==> src/rtl/fetch_sequencer.sv <==
// fetch_sequencer: producer side of the fetch-stage IR handshake.
// Holds the PC, reads instruction words from memory, presents each word on
// the IR bus with a one-cycle IR_wr strobe, and advances the PC on the IR
// acknowledge or after a bounded wait. A branch redirect squashes any fetch
// in flight.
module fetch_sequencer #(
  parameter int unsigned        ADDR_W      = 16,
  parameter int unsigned        INST_W      = 36,
  parameter logic [ADDR_W-1:0]  RESET_PC    = '0,
  parameter int unsigned        ACK_TIMEOUT = 4
) (
  input  logic              clk,
  input  logic              rst,
  input  logic              en,
  input  logic              redirect,
  input  logic [ADDR_W-1:0] redirect_pc,
  output logic              mem_req,
  output logic [ADDR_W-1:0] mem_addr,
  input  logic              mem_valid,
  input  logic [INST_W-1:0] mem_rdata,
  output logic [INST_W-1:0] inst,
  output logic              inst_oe,
  output logic              IR_wr,
  input  logic              pc_ack,
  output logic [ADDR_W-1:0] pc,
  output logic              ack_timeout
);

  typedef enum logic [2:0] {
    S_IDLE,
    S_REQ,
    S_WAIT,
    S_WRITE,
    S_ACK
  } state_t;

  localparam logic [3:0] CNT_LAST = 4'(ACK_TIMEOUT - 1);

  state_t            state;
  state_t            state_next;
  logic [ADDR_W-1:0] pc_next;
  logic              squash;
  logic              squash_next;
  logic [3:0]        cnt;
  logic              capture;
  logic              fire_timeout;
  state_t            after_insn;

  // Where to go once the current instruction has finished or been dropped.
  always_comb begin
    after_insn = en ? S_REQ : S_IDLE;
  end

  // Next-state, next-PC and strobe decode; redirect overrides any PC update.
  always_comb begin
    state_next   = state;
    pc_next      = pc;
    squash_next  = squash;
    capture      = 1'b0;
    fire_timeout = 1'b0;
    unique case (state)
      S_IDLE: begin
        if (en) state_next = S_REQ;
      end
      S_REQ: begin
        state_next = redirect ? after_insn : S_WAIT;
      end
      S_WAIT: begin
        if (redirect) begin
          // Data arriving in the redirect cycle belongs to the old path.
          if (mem_valid) begin
            squash_next = 1'b0;
            state_next  = after_insn;
          end else begin
            squash_next = 1'b1;
          end
        end else if (mem_valid) begin
          if (squash) begin
            squash_next = 1'b0;
            state_next  = after_insn;
          end else begin
            capture    = 1'b1;
            state_next = S_WRITE;
          end
        end
      end
      S_WRITE: begin
        state_next = redirect ? after_insn : S_ACK;
      end
      S_ACK: begin
        if (redirect) begin
          state_next = after_insn;
        end else if (pc_ack) begin
          pc_next    = pc + ADDR_W'(1);
          state_next = after_insn;
        end else if (cnt == CNT_LAST) begin
          pc_next      = pc + ADDR_W'(1);
          fire_timeout = 1'b1;
          state_next   = after_insn;
        end
      end
      default: begin
        state_next = S_IDLE;
      end
    endcase
    if (redirect) pc_next = redirect_pc;
  end

  // State, PC and squash flag registers.
  always_ff @(posedge clk or posedge rst) begin
    if (rst) begin
      state  <= S_IDLE;
      pc     <= RESET_PC;
      squash <= 1'b0;
    end else begin
      state  <= state_next;
      pc     <= pc_next;
      squash <= squash_next;
    end
  end

  // ACK wait counter: cleared while writing, counts each ACK cycle.
  always_ff @(posedge clk or posedge rst) begin
    if (rst) begin
      cnt <= '0;
    end else if (state == S_WRITE) begin
      cnt <= '0;
    end else if (state == S_ACK) begin
      cnt <= cnt + 4'd1;
    end
  end

  // Registered outputs, decoded from the upcoming state so each is aligned
  // with the cycle that state occupies.
  always_ff @(posedge clk or posedge rst) begin
    if (rst) begin
      mem_req     <= 1'b0;
      mem_addr    <= '0;
      inst        <= '0;
      inst_oe     <= 1'b0;
      IR_wr       <= 1'b0;
      ack_timeout <= 1'b0;
    end else begin
      mem_req     <= (state_next == S_REQ);
      if (state_next == S_REQ) mem_addr <= pc_next;
      if (capture) inst <= mem_rdata;
      inst_oe     <= (state_next == S_WRITE) || (state_next == S_ACK);
      IR_wr       <= (state_next == S_WRITE);
      ack_timeout <= fire_timeout;
    end
  end

endmodule

==> config.mk <==
export PLATFORM = ihp-sg13g2
export DESIGN_NAME = fetch_sequencer
export DESIGN_NICKNAME = d
export VERILOG_FILES = /design/src/rtl/fetch_sequencer.sv
export SDC_FILE = /design/constraint.sdc
export NUM_CORES = 1
export LEC_CHECK = 0
export ABC_AREA = 0
export ABC_CLOCK_PERIOD_IN_PS = 2400
export BUFFER_PORTS_ARGS = -buffer_cell sg13g2_buf_4
export CELL_PAD_IN_SITES_DETAIL_PLACEMENT = 2
export CELL_PAD_IN_SITES_GLOBAL_PLACEMENT = 2
export CORE_MARGIN = 24
export CORE_UTILIZATION = 35
export CTS_BUF_LIST = sg13g2_buf_2 sg13g2_buf_4 sg13g2_buf_8
export CTS_CLUSTER_DIAMETER = 60
export DETAILED_ROUTE_END_ITERATION = 10
export PLACE_DENSITY = 0.82
export SYNTH_ARGS = -nofsm -noshare
export SYNTH_HDL_FRONTEND = slang
export SYNTH_SLANG_ARGS = --single-unit
==> constraint.sdc <==
create_clock -name clk -period 2.4 [get_ports clk]
set_clock_uncertainty 0.15 [all_clocks]
set_input_delay 0.48 -clock clk [delete_from_list [all_inputs] [get_ports clk]]
set_output_delay 0.48 -clock clk [all_outputs]
set_load 0.05 [all_outputs]
Word-level counts from Yosys, hierarchy flattened
Cells that the tools add are included.
Cells by class
  $add $sub $neg: 2
  shift-type cells: 0
  reductions and logical operators: 5
  bitwise operators: 0
  magnitude comparators: 0
  multipliers: 0
  mux-type cells: 29
  equal/unequal tests: 8
  divide/modulo/power cells: 0
Operators by type and width (count)
  $mux 16: 4
  $mux 3: 8
  $add 16x1->16 const B: 1
  $pmux 3 s5: 1
  $mux 1: 12
  $eq 3x2->1 const B: 3
  $mux 4: 2
  $eq 3x1->1 const B: 2
  $eq 3x3->1 const B: 2
  $add 4x1->4 const B: 1
  $eq 4x2->1 const B: 1
  $mux 2: 2
  $reduce_bool 2->1: 2
  $logic_not 3->1: 1
  $reduce_and 2->1: 1
  $logic_or 1x1->1: 1
Word-level totals
  RAM bits: 0
  output and inout bits: 72
  flip-flop bits (word level): 80
  logic and storage cells: 54
  input bits: 58
  bits in latches: 0
  memories kept: 0
  memory bits (read-only): 0

Longest topological paths before layout
Gate-level depths: netlist of the first run.
  depth after elaboration: 7
  gate-level depth with buffers: 9
  gate-level depth less buffers: 6

Worst setup path after synthesis of the first run
OpenSTA, ideal clock, no wires.
  path kind: register -> register
  start: register pc[1]
  end: register mem_addr[12]
  clock period less this slack: 1.568 ns
  stages on the path, launching flop included: 7
  data arrival time: 1.295 ns
  setup time: 0.123 ns
  slack: 0.832 ns
  buffers on the path: 0
  required time: 2.127 ns
  cell sequence: dfrbpq_1 and4_2 and4_2 nand4_1 xnor2_1 mux2_1 mux2_1
On the way
  longest elaborated chain between the ends: 5
Ends and longest elaborated chain
  start: declaration: line 25  | output logic [ADDR_W-1:0] pc,
  start signal: assignment: line 117  | pc <= pc_next;
  $add 16x1->16 *: line 94, 97
  $mux 16: line 96  | end else if (cnt == CNT_LAST) begin
  $mux 16 *: line 93  | end else if (pc_ack) begin
  $mux 16 *: line 61  | unique case (state)
  $mux 16 *: line 106  | if (redirect) pc_next = redirect_pc;
  net pc_next[12]: line 41  | logic [ADDR_W-1:0] pc_next;
  end signal: assignment: line 145  | if (state_next == S_REQ) mem_addr <= pc_next;
  end: declaration: line 18  | output logic [ADDR_W-1:0] mem_addr,
The timed path passes the listed nets; every way through them passes the cells marked *.
A chain may end at the register's enable or synchronous reset.

Worst setup path after layout of the first run
  start: register state[1]
  end: register inst[22]
On the way
  longest elaborated chain between the ends: 2
Ends and longest elaborated chain
  start: declaration: line 39  | state_t state;
  start signal: assignment: line 116  | state <= state_next;
  $eq 3x2->1: line 61
  $mux 1: line 61
  end signal: assignment: line 146  | if (capture) inst <= mem_rdata;
  end: declaration: line 21  | output logic [INST_W-1:0] inst,
No other way between the ends.

==> flow_metrics.env, run 1 <==
export IMPL_outcome="complete, but fails checks"
export IMPL_failed_checks="fanout limit"
export IMPL_synth_simple_area_share=0.123
export IMPL_finalPower_w=0.00527
export IMPL_fp_dieW_um=183
export IMPL_ys_ff_latch=80
export IMPL_final_nets=507
export IMPL_drv_cap=0
export IMPL_syn_area_per_cell_sq_um=22.3
export IMPL_min_path_type="input pin to flip-flop"
export IMPL_cp_slowest_cell="nand3_1"
export IMPL_synth_top_area_frac=0.613
export IMPL_synth_xor_area_share=0.0295
export IMPL_period_needed_ns=1.75
export IMPL_grt_pass1_vias=3107
export IMPL_final_cells=447
export IMPL_drtAntennaViolNets=0
export IMPL_wl_metal3_mm=6.25
export IMPL_worstPathRequired_ns=2.46
export IMPL_wl_mm=16.3
export IMPL_rsz0062_at_grt="false"
export IMPL_dr_wl_metal4_um=131
export IMPL_numPortBuffers=129
export IMPL_cts_tree="built"
export IMPL_initial_core_util=0.358
export IMPL_taps=0
export IMPL_numClockSinks=80
export IMPL_grt_ovfl_total=0
export IMPL_cts_hold_buf=0
export IMPL_grt_use_total=0.0660
export IMPL_dr_pass1_iters=4
export IMPL_grt_max_degree=17
export IMPL_syn_area_sq_um=6390
export IMPL_cp_data_arrival_time_ns=1.81
export IMPL_synth_cell_types=31
export IMPL_area_growth_pct=36.7
export IMPL_h_tree_depth=4
export IMPL_setup_ws_ns=0.647
export IMPL_syn_inst=287
export IMPL_slew_headroom=0.857
export IMPL_fillCellCount=1069
export IMPL_slowest_delay_ns=0.38
export IMPL_path_max_fanout=8
export IMPL_drt_vias_per_instance=6.04
export IMPL_place_inst=430
export IMPL_vias=2702
export IMPL_tightest_slew_ns=0.357
export IMPL_path_clk_slew_ns=0.03
export IMPL_drc_errors=0
export IMPL_hpwl_mm=13.5
export IMPL_placeableCoreArea_sq_um=17800
export IMPL_die_y_um=183
export IMPL_finalHoldViolations=0
export IMPL_dieArea_sq_um=33500
export IMPL_place_congestion=0.526
export IMPL_p_leak_nw=631
export IMPL_drive_gt1_frac=0.349
export IMPL_diodes=0
export IMPL_synth_nets=345
export IMPL_end_kind="flip-flop"
export IMPL_path_cells="inv_2, nor3_1, nand3_1, buf_1, buf_2, mux2_1"
export IMPL_finalSetupTns_ns=0
export IMPL_ios=130
export IMPL_cts_resized=0
export IMPL_critPathLaunchType="flip-flop"
export IMPL_synth_compound_area_frac=0.0519
export IMPL_setup_viol=0
export IMPL_netlist_top_cells_area="dfrbpq_1 61%, mux2_1 16%, nor2_1 2.5%, nand2_1 2.3%, o21ai_1 2.0%"
export IMPL_antenna_found_initial=0
export IMPL_synth_top_area_cell="dfrbpq_1"
export IMPL_yosysWarnings=1
export IMPL_fin_crit_sh=0.730
export IMPL_root_buffer="buf_4"
export IMPL_cts_buffers=17
export IMPL_yosysSeqAreaShare=0.613
export IMPL_synthMuxAreaShare=0.156
export IMPL_rows=35
export IMPL_vdd_drop_max_mv=6.28
export IMPL_wire_per_inst_um=36.4
export IMPL_drtIter0Drc=162
export IMPL_clockBufferDepth=2
export IMPL_power_density_nw_per_um2=603
export IMPL_path_class="flip-flop to flip-flop"
export IMPL_place_ws_ns=0.364
export IMPL_clk_latency_ns=0.33
export IMPL_slew_violations=0
export IMPL_drv_fanout=1
export IMPL_synth_comb_area_leader="multiplexers"
export IMPL_grt_first_pass_wirelength_mm=24.2
export IMPL_synthFlopType="dfrbpq_1"
export IMPL_max_freq_ghz=0.571
export IMPL_post_cts_setup_buffers=0
export IMPL_drt_metal2_wl_mm=9.89
## metal layers
metal	GRT usage	vias to the layer above	part of all wire
Metal1	-	1392	-
Metal2	0.184	1292	0.61
Metal3	0.0910	18	0.38
Metal4	0	0	0.0080
Metal5	0	-	0
## through the flow
step / hold slack, ns / util / instance area [sq um]
2_1_floorplan: 0.124 / - / 6390
3_3_place_gp: 0.148 / 0.467 / 8340
3_5_place_dp: 0.155 / 0.467 / 8340
4_1_cts: 0.147 / 0.489 / 8730
5_1_grt: 0.141 / 0.489 / 8730
6_report: 0.163 / 0.489 / 8730
## layout make-up
cell class,count,area [sq um],share of cell area
Clock buffer,17,392,0.0449
Inverter,9,50.8,0.00582
Multi-Input combinational cell,186,2300,0.264
Sequential cell,80,3920,0.449
Timing Repair Buffer,155,2070,0.237
## final timing paths
kind,depth (start not counted),endpoint,slack (ns),start
worst min-delay path,2,squash,0.16,mem_valid
max in group asynchronous,5,pc[4],1.12,rst
worst min register to register,2,squash,0.17,squash
min in group asynchronous,3,inst[9],0.48,rst
worst max register to register,6,inst[22],0.65,state[1]
worst max-delay path,6,inst[22],0.65,state[1]
## power breakdown
part	total [W]	internal (W)	switching (W)
logic	0.00178	0.000728	0.00106
clock network	0.000840	0.000502	0.000338
registers	0.00264	0.00245	0.000197
total	0.00527	0.00367	0.00159
## cells by family after synthesis
logic type / after synthesis
and+or+nand+nor: 86
DFF: 80
muxes: 55
AOI/OAI and AO/OA: 32
buffers and inverters: 21
xor gates and xnor gates: 13
## critical path, delay by kind of cell (launching register included)
kind,cells,cell delay (ns)
buf+inv,3,0.53
mux,1,0.16
flops,1,0.22
simple gates,2,0.58
## cells in the mapped netlist (6+ instances only)
| library cell | count |
|---|---|
| inv_1 | 8 |
| buf_1 | 6 |
| a21oi_1 | 6 |
| mux2_1 | 55 |
| xnor2_1 | 6 |
| nand3_1 | 8 |
| nand4_1 | 6 |
| xor2_1 | 7 |
| nor2_1 | 22 |
| and2_1 | 8 |
| dfrbpq_1 | 80 |
| nand2_1 | 20 |
| o21ai_1 | 14 |
## sequential cells by signal, indices dropped and copies added, names as in the netlist
| register | cells |
|---|---|
| IR_wr | 1 |
| ack_timeout | 1 |
| cnt | 4 |
| inst | 36 |
| inst_oe | 1 |
| mem_addr | 16 |
| mem_req | 1 |
| pc | 16 |
| squash | 1 |
| state | 3 |
## cells in the final DEF, fill, tap and decap left out, types with 6 or more instances in the layout
| master | netlist | layout |
|---|---|---|
| dfrbpq_1 | 80 | 80 |
| buf_8 | 0 | 16 |
| xnor2_1 | 6 | 6 |
| nand2_1 | 20 | 20 |
| inv_1 | 8 | 8 |
| nand4_1 | 6 | 6 |
| a21oi_1 | 6 | 6 |
| nor2_1 | 22 | 22 |
| buf_4 | 3 | 130 |
| o21ai_1 | 14 | 14 |
| and2_1 | 8 | 8 |
| mux2_1 | 55 | 55 |
| nand3_1 | 8 | 8 |
| buf_1 | 6 | 23 |
| xor2_1 | 7 | 7 |
No activity file was read; power rests on OpenSTA's default activity.
==> run 2, diff against run 1 <==
Settings changed: ABC_AREA 0 to 1, ABC_CLOCK_PERIOD_IN_PS 2400 to 1550, CORE_UTILIZATION 35 to 31, PLACE_DENSITY 0.82 to 0.79.
Clock period 2.4 ns to 1.55 ns, I/O delays scaled along.
==> flow_metrics.env, run 2 <==
export IMPL_numPortBuffers=129
export IMPL_cpMostUsedCell="nand2_2"
export IMPL_max_freq_ghz=0.499
export IMPL_worstPathRequired_ns=1.51
export IMPL_slew_violations=0
export IMPL_cts_buffers=17
export IMPL_h_tree_depth=4
export IMPL_reg2reg_setup_slack_ns=-0.45
export IMPL_grt_ovfl_total=0
export IMPL_final_common_cell="buf_4"
export IMPL_drive_gt1_frac=0.390
export IMPL_failed_checks="fanout limit, setup timing"
export IMPL_path_class="flip-flop to flip-flop"
export IMPL_synth_nets=348
export IMPL_taps=0
export IMPL_setup_ws_ns=-0.452
export IMPL_ios=130
export IMPL_period_needed_ns=2.00
export IMPL_yosysSeqAreaShare=0.636
export IMPL_syn_area_sq_um=6160
export IMPL_final_nets=561
export IMPL_ys_ff_latch=80
export IMPL_cp_slowest_cell="dfrbpq_1"
export IMPL_root_buffer="buf_8"
export IMPL_min_path_type="input pin to flip-flop"
export IMPL_dr_pass1_iters=4
export IMPL_fp_dieW_um=189
export IMPL_wire_per_inst_um=32.7
export IMPL_synthFlopType="dfrbpq_1"
export IMPL_routed_top_layer="Metal4"
export IMPL_largest_reg_flops=36
export IMPL_clockPowerShare=0.173
export IMPL_outcome="complete, but fails checks"
export IMPL_synth_top_area_frac=0.636
export IMPL_fillCellCount=1187
export IMPL_rsz0062_at_grt="true"
export IMPL_cts_tree="built"
export IMPL_end_kind="flip-flop"
export IMPL_syn_area_per_cell_sq_um=21.3
export IMPL_final_cells=516
export IMPL_fin_crit_sh=1.29
export IMPL_combPwrFrac=0.361
export IMPL_path_cells="nand2_2, inv_2, nand2_2, nand2_2, nand4_1, nor3_2, nand4_1, buf_2, nor3_2, nand3_1, nor2_2, buf_1, nand2_2, nand2_2, nand3_1, o21ai_1, mux2_1"
export IMPL_path_max_fanout=3
export IMPL_grt_pass1_vias=3174
export IMPL_drv_fanout=1
export IMPL_cp_data_arrival_time_ns=1.96
export IMPL_path_clk_slew_ns=0.03
export IMPL_r2r_start="cnt[0]"
export IMPL_top_register="inst"
export IMPL_grt_first_pass_wirelength_mm=25.0
export IMPL_place_congestion=0.557
export IMPL_switching_share=0.304
export IMPL_largest_registers="inst x36, mem_addr x16, pc x16"
export IMPL_drt_metal2_wl_mm=9.35
export IMPL_vias=2806
export IMPL_crit_path_end="mem_addr[13]"
export IMPL_finalHoldViolations=0
export IMPL_drc_errors=0
export IMPL_synth_most_common_cell="dfrbpq_1"
export IMPL_cts_hold_buf=0
export IMPL_yosysWarnings=1
export IMPL_drtIter0Drc=114
export IMPL_place_inst=469
export IMPL_final_util=0.479
export IMPL_tightest_slew_ns=0.291
export IMPL_yosys_top_cells_count="80 x dfrbpq_1, 50 x mux2_1, 35 x nand2_1"
export IMPL_grt_use_total=0.0643
export IMPL_crit_start="cnt[0]"
export IMPL_rows=36
export IMPL_clk_latency_ns=0.23
export IMPL_r2r_end="mem_addr[13]"
export IMPL_dr_wl_metal4_um=162
export IMPL_slew_headroom=0.884
export IMPL_p_leak_nw=686
export IMPL_power_density_nw_per_um2=978
export IMPL_placeableCoreArea_sq_um=19100
export IMPL_wl_mm=16.9
export IMPL_initial_core_util=0.322
export IMPL_drt_vias_per_instance=5.44
export IMPL_netlist_top_cells_area="dfrbpq_1 64%, mux2_1 15%, nand2_1 4.1%, inv_1 3.0%, nand3_1 2.6%"
export IMPL_die_y_um=189
export IMPL_reg2regPathDepth=17
export IMPL_hpwl_mm=13.2
export IMPL_power_switching_w=0.00272
export IMPL_wl_metal3_mm=7.35
export IMPL_diodes=0
export IMPL_layout_common_cells="132 x buf_4, 78 x dfrbpq_1, 59 x buf_1"
export IMPL_synth_top_area_cell="dfrbpq_1"
export IMPL_slowest_delay_ns=0.20
export IMPL_setup_viol=20
export IMPL_synth_cell_types=24
export IMPL_drtAntennaViolNets=0
export IMPL_critPathLaunchType="flip-flop"
export IMPL_seq_power_share=0.465
export IMPL_antenna_found_initial=0
export IMPL_dieArea_sq_um=35700
export IMPL_syn_inst=290
export IMPL_clockBufferDepth=2
export IMPL_p_int_w=0.00624
export IMPL_grt_max_degree=17
export IMPL_vdd_drop_max_mv=10.4
export IMPL_area_growth_pct=48.6
export IMPL_numClockSinks=80
export IMPL_drv_cap=0
[run 2: worst max-delay path, delay by kind of cell, from the launching register on]
family          cells  cell delay [ns]
compound gates      1             0.07
buf+inv             3             0.24
flops               1             0.20
mux                 1             0.12
simple gates       12             1.09
[run 2: cells by family (layout without fill, tap and decap cells)]
kind of cell,after synthesis,in the layout,synth area share
DFF,80,80,0.636
and+or+nand+nor,89,89,0.125
AOI/OAI and AO/OA,26,26,0.0400
buffers and inverters,44,270,0.0500
xor gates and xnor gates,1,1,0.00236
muxes,50,50,0.147
[run 2: layout make-up]
| type | count | area [sq um] | area share |
|---|---|---|---|
| clock buffer | 32 | 537 | 0.0586 |
| inverter | 35 | 201 | 0.0220 |
| timing repair buffer | 203 | 2510 | 0.274 |
| multi-input combinational | 166 | 1990 | 0.217 |
| sequential | 80 | 3920 | 0.428 |
[run 2: worst min path at each step]
| stage | startpoint | endpoint | slack [ns] | depth (start not counted) |
|---|---|---|---|---|
| after floorplan | squash | squash | 0.12 | 2 |
| after global placement | squash | squash | 0.14 | 2 |
| after detailed placement | squash | squash | 0.14 | 2 |
| after CTS | mem_rdata[31] | inst[31] | 0.11 | 2 |
| after global routing | mem_rdata[20] | inst[20] | 0.1 | 2 |
| final | redirect_pc[7] | pc[7] | 0.12 | 3 |
[run 2: stage by stage]
stage          instance area (sq um)  TNS (ns)  hold WS [ns]  setup slack [ns]  total power [W]
2_1_floorplan                   6170     -3.72         0.122            -0.399          0.00606
3_3_place_gp                    8460     -4.93         0.138            -0.402          0.00738
3_5_place_dp                    8460     -6.13         0.142            -0.471          0.00746
4_1_cts                         9110     -5.47         0.108            -0.357          0.00906
5_1_grt                         9160     -8.89        0.0985            -0.620          0.00935
6_report                        9160     -5.34         0.119            -0.452          0.00896
[run 2: timing repair]
action	4_1_cts	5_1_grt
gates cloned	0	0
pin swaps	8	8
setup endpoints to repair	21	31
gates resized for setup	6	11
setup buffers	14	8
[run 2: routing by layer]
metal	vias up	global-route usage
Metal1	1477	-
Metal2	1293	0.162
Metal3	36	0.102
Metal4	0	0
Metal5	-	0
[run 2: power by group through the flow]
stage	registers, W	logic [W]	clock network [W]
6_report	0.00417	0.00324	0.00155
5_1_grt	0.00425	0.00343	0.00168
4_1_cts	0.00418	0.00329	0.00159
3_5_place_dp	0.00419	0.00328	0
3_3_place_gp	0.00418	0.00320	0
2_1_floorplan	0.00530	0.000762	0
==> run 3, diff against run 2 <==
Settings changed: ABC_CLOCK_PERIOD_IN_PS 1550 to 2150, CORE_UTILIZATION 31 to 34, PLACE_DENSITY 0.79 to default, PLACE_DENSITY_LB_ADDON from default to 0.1.
Clock period 1.55 ns to 2.15 ns, I/O delays scaled along.
==> flow_metrics.env, run 3 (same netlist as run 2, synthesis figures left out) <==
export IMPL_power_density_nw_per_um2=712
export IMPL_final_common_cell="buf_4"
export IMPL_antenna_found_initial=0
export IMPL_fillCellCount=1041
export IMPL_multi_input_area_sq_um=1960
export IMPL_wire_per_inst_um=32.1
export IMPL_regArea_sq_um=3920
export IMPL_outcome="complete, but fails checks"
export IMPL_path_cells="nand2_2, inv_2, nand2_2, nand2_2, nand4_1, nor3_2, nand4_1, nor3_2, nand4_1, nor3_2, nand2_2, nand2_2, nand3_1, nand3_1, nand2_1"
export IMPL_initial_core_util=0.357
export IMPL_drtAntennaViolNets=0
export IMPL_dieArea_sq_um=33400
export IMPL_place_congestion=0.557
export IMPL_dr_pass1_iters=4
export IMPL_numClockSinks=80
export IMPL_critPathLaunchType="flip-flop"
export IMPL_path_clk_slew_ns=0.03
export IMPL_clk_latency_ns=0.33
export IMPL_ios=130
export IMPL_placeableCoreArea_sq_um=17300
export IMPL_taps=0
export IMPL_worstPathRequired_ns=2.22
export IMPL_r2r_start="cnt[0]"
export IMPL_slowest_delay_ns=0.21
export IMPL_min_path_cells=3
export IMPL_area_growth_pct=40.5
export IMPL_cp_slowest_cell="dfrbpq_2"
export IMPL_layout_common_cells="131 x buf_4, 77 x dfrbpq_1, 50 x mux2_1"
export IMPL_slew_violations=0
export IMPL_final_util=0.501
export IMPL_end_kind="flip-flop"
export IMPL_path_max_fanout=5
export IMPL_die_y_um=183
export IMPL_reg2reg_setup_slack_ns=0.07
export IMPL_final_cells=469
export IMPL_grt_pass1_vias=3053
export IMPL_rows=34
export IMPL_fin_crit_sh=0.966
export IMPL_drive_gt1_frac=0.352
export IMPL_grtUsagemetal2=0.147
export IMPL_drv_fanout=1
export IMPL_h_tree_depth=4
export IMPL_fp_dieW_um=183
export IMPL_rsz0062_at_grt="true"
export IMPL_place_inst=443
export IMPL_finalPower_w=0.00616
export IMPL_crit_family="simple AND/OR/NAND/NOR gates"
export IMPL_drv_cap=0
export IMPL_grtUsagemetal4=0
export IMPL_p_leak_nw=600
export IMPL_largest_registers="inst x36, mem_addr x16, pc x16"
export IMPL_wl_mm=15.1
export IMPL_clockBufferDepth=2
export IMPL_final_nets=529
export IMPL_grt_busiest_layer="Metal2"
export IMPL_drc_errors=0
export IMPL_cts_tree="built"
export IMPL_cts_buffers=17
export IMPL_reg2regPathDepth=15
export IMPL_slew_headroom=0.884
export IMPL_setup_ws_ns=0.0727
export IMPL_grtUsagemetal3=0.109
export IMPL_min_from="en"
export IMPL_path_buf_inv=1
export IMPL_grt_use_total=0.0629
export IMPL_tightest_slew_ns=0.290
export IMPL_max_freq_ghz=0.481
export IMPL_cpMostUsedCell="nand2_2"
export IMPL_failed_checks="fanout limit"
export IMPL_holdWs_ns=0.130
export IMPL_place_ws_ns=0.00900
export IMPL_grt_max_degree=17
export IMPL_hpwl_mm=12.5
export IMPL_finalHoldViolations=0
export IMPL_path_class="flip-flop to flip-flop"
export IMPL_setup_viol=0
export IMPL_top_register="inst"
export IMPL_min_path_type="input pin to flip-flop"
export IMPL_vias=2614
export IMPL_r2r_end="mem_addr[15]"
export IMPL_period_needed_ns=2.08
export IMPL_vdd_drop_max_mv=5.85
export IMPL_drtIter0Drc=84
export IMPL_grt_first_pass_wirelength_mm=23.0
export IMPL_cp_data_arrival_time_ns=2.15
export IMPL_drt_vias_per_instance=5.57
export IMPL_numPortBuffers=129
export IMPL_grt_ovfl_total=0
export IMPL_diodes=0
export IMPL_largest_reg_flops=36
export IMPL_root_buffer="buf_4"
export IMPL_hold_path_endpoint="state[0]"
-- run 3: cell types whose count changed in the layout (fill, tap and decap cells not counted), sizes merged --
cell,delta
buf,-47
-- run 3: timing repair --
item | in CTS | in global routing
endpoints found under the hold margin | 0 | 0
hold buffers | 0 | 0
gates resized for setup | 0 | 10
setup endpoints to repair | 0 | 11
setup buffers | 0 | 10
-- run 3: report_power, final --
part / total, W / internal [W] / switching, W
Combinational: 0.00222 / 0.000930 / 0.00129
Clock: 0.000930 / 0.000560 / 0.000370
Sequential: 0.00301 / 0.00279 / 0.000222
Total: 0.00616 / 0.00428 / 0.00188
-- run 3: final cells by class --
class,count,share of cell area
Sequential cell,80,0.453
Timing Repair Buffer,171,0.252
Multi-Input combinational cell,166,0.226
Clock buffer,17,0.0453
Inverter,35,0.0231
-- run 3: how the worst max path moves through the flow --
stage | start | end | slack (ns) | depth (start not counted)
5_1_grt | cnt[0] | mem_addr[15] | -0.11 | 15
6_report | cnt[0] | mem_addr[15] | 0.07 | 15
3_3_place_gp | pc_ack | mem_addr[14] | 0.08 | 15
4_1_cts | cnt[0] | mem_addr[14] | 0.03 | 16
2_1_floorplan | pc_ack | mem_addr[15] | 0.13 | 13
3_5_place_dp | pc_ack | mem_addr[15] | 0.009 | 14
-- run 3: metrics by stage --
step / cell area (sq um) / setup TNS (ns)
global route: 8660 / -0.468
finish: 8660 / 0
CTS: 8560 / 0
floorplan: 6170 / 0
detailed placement: 8170 / 0
global placement: 8170 / 0
-- run 3: worst reg2reg max path: stages, from the launching register on --
cell and delay, ns:
dfrbpq_2 0.21, nand2_2 0.05, inv_2 0.03, nand2_2 0.07
nand2_2 0.05, nand4_1 0.17, nor3_2 0.16, nand4_1 0.20
nor3_2 0.19, nand4_1 0.21, nor3_2 0.15, nand2_2 0.08
nand2_2 0.04, nand3_1 0.09, nand3_1 0.06, nand2_1 0.06
-- run 3: per-layer routing --
metal	part of all wire	wire, um
Metal2	0.52	7780
Metal3	0.48	7240
Metal4	0.0029	44
Metal5	0	0
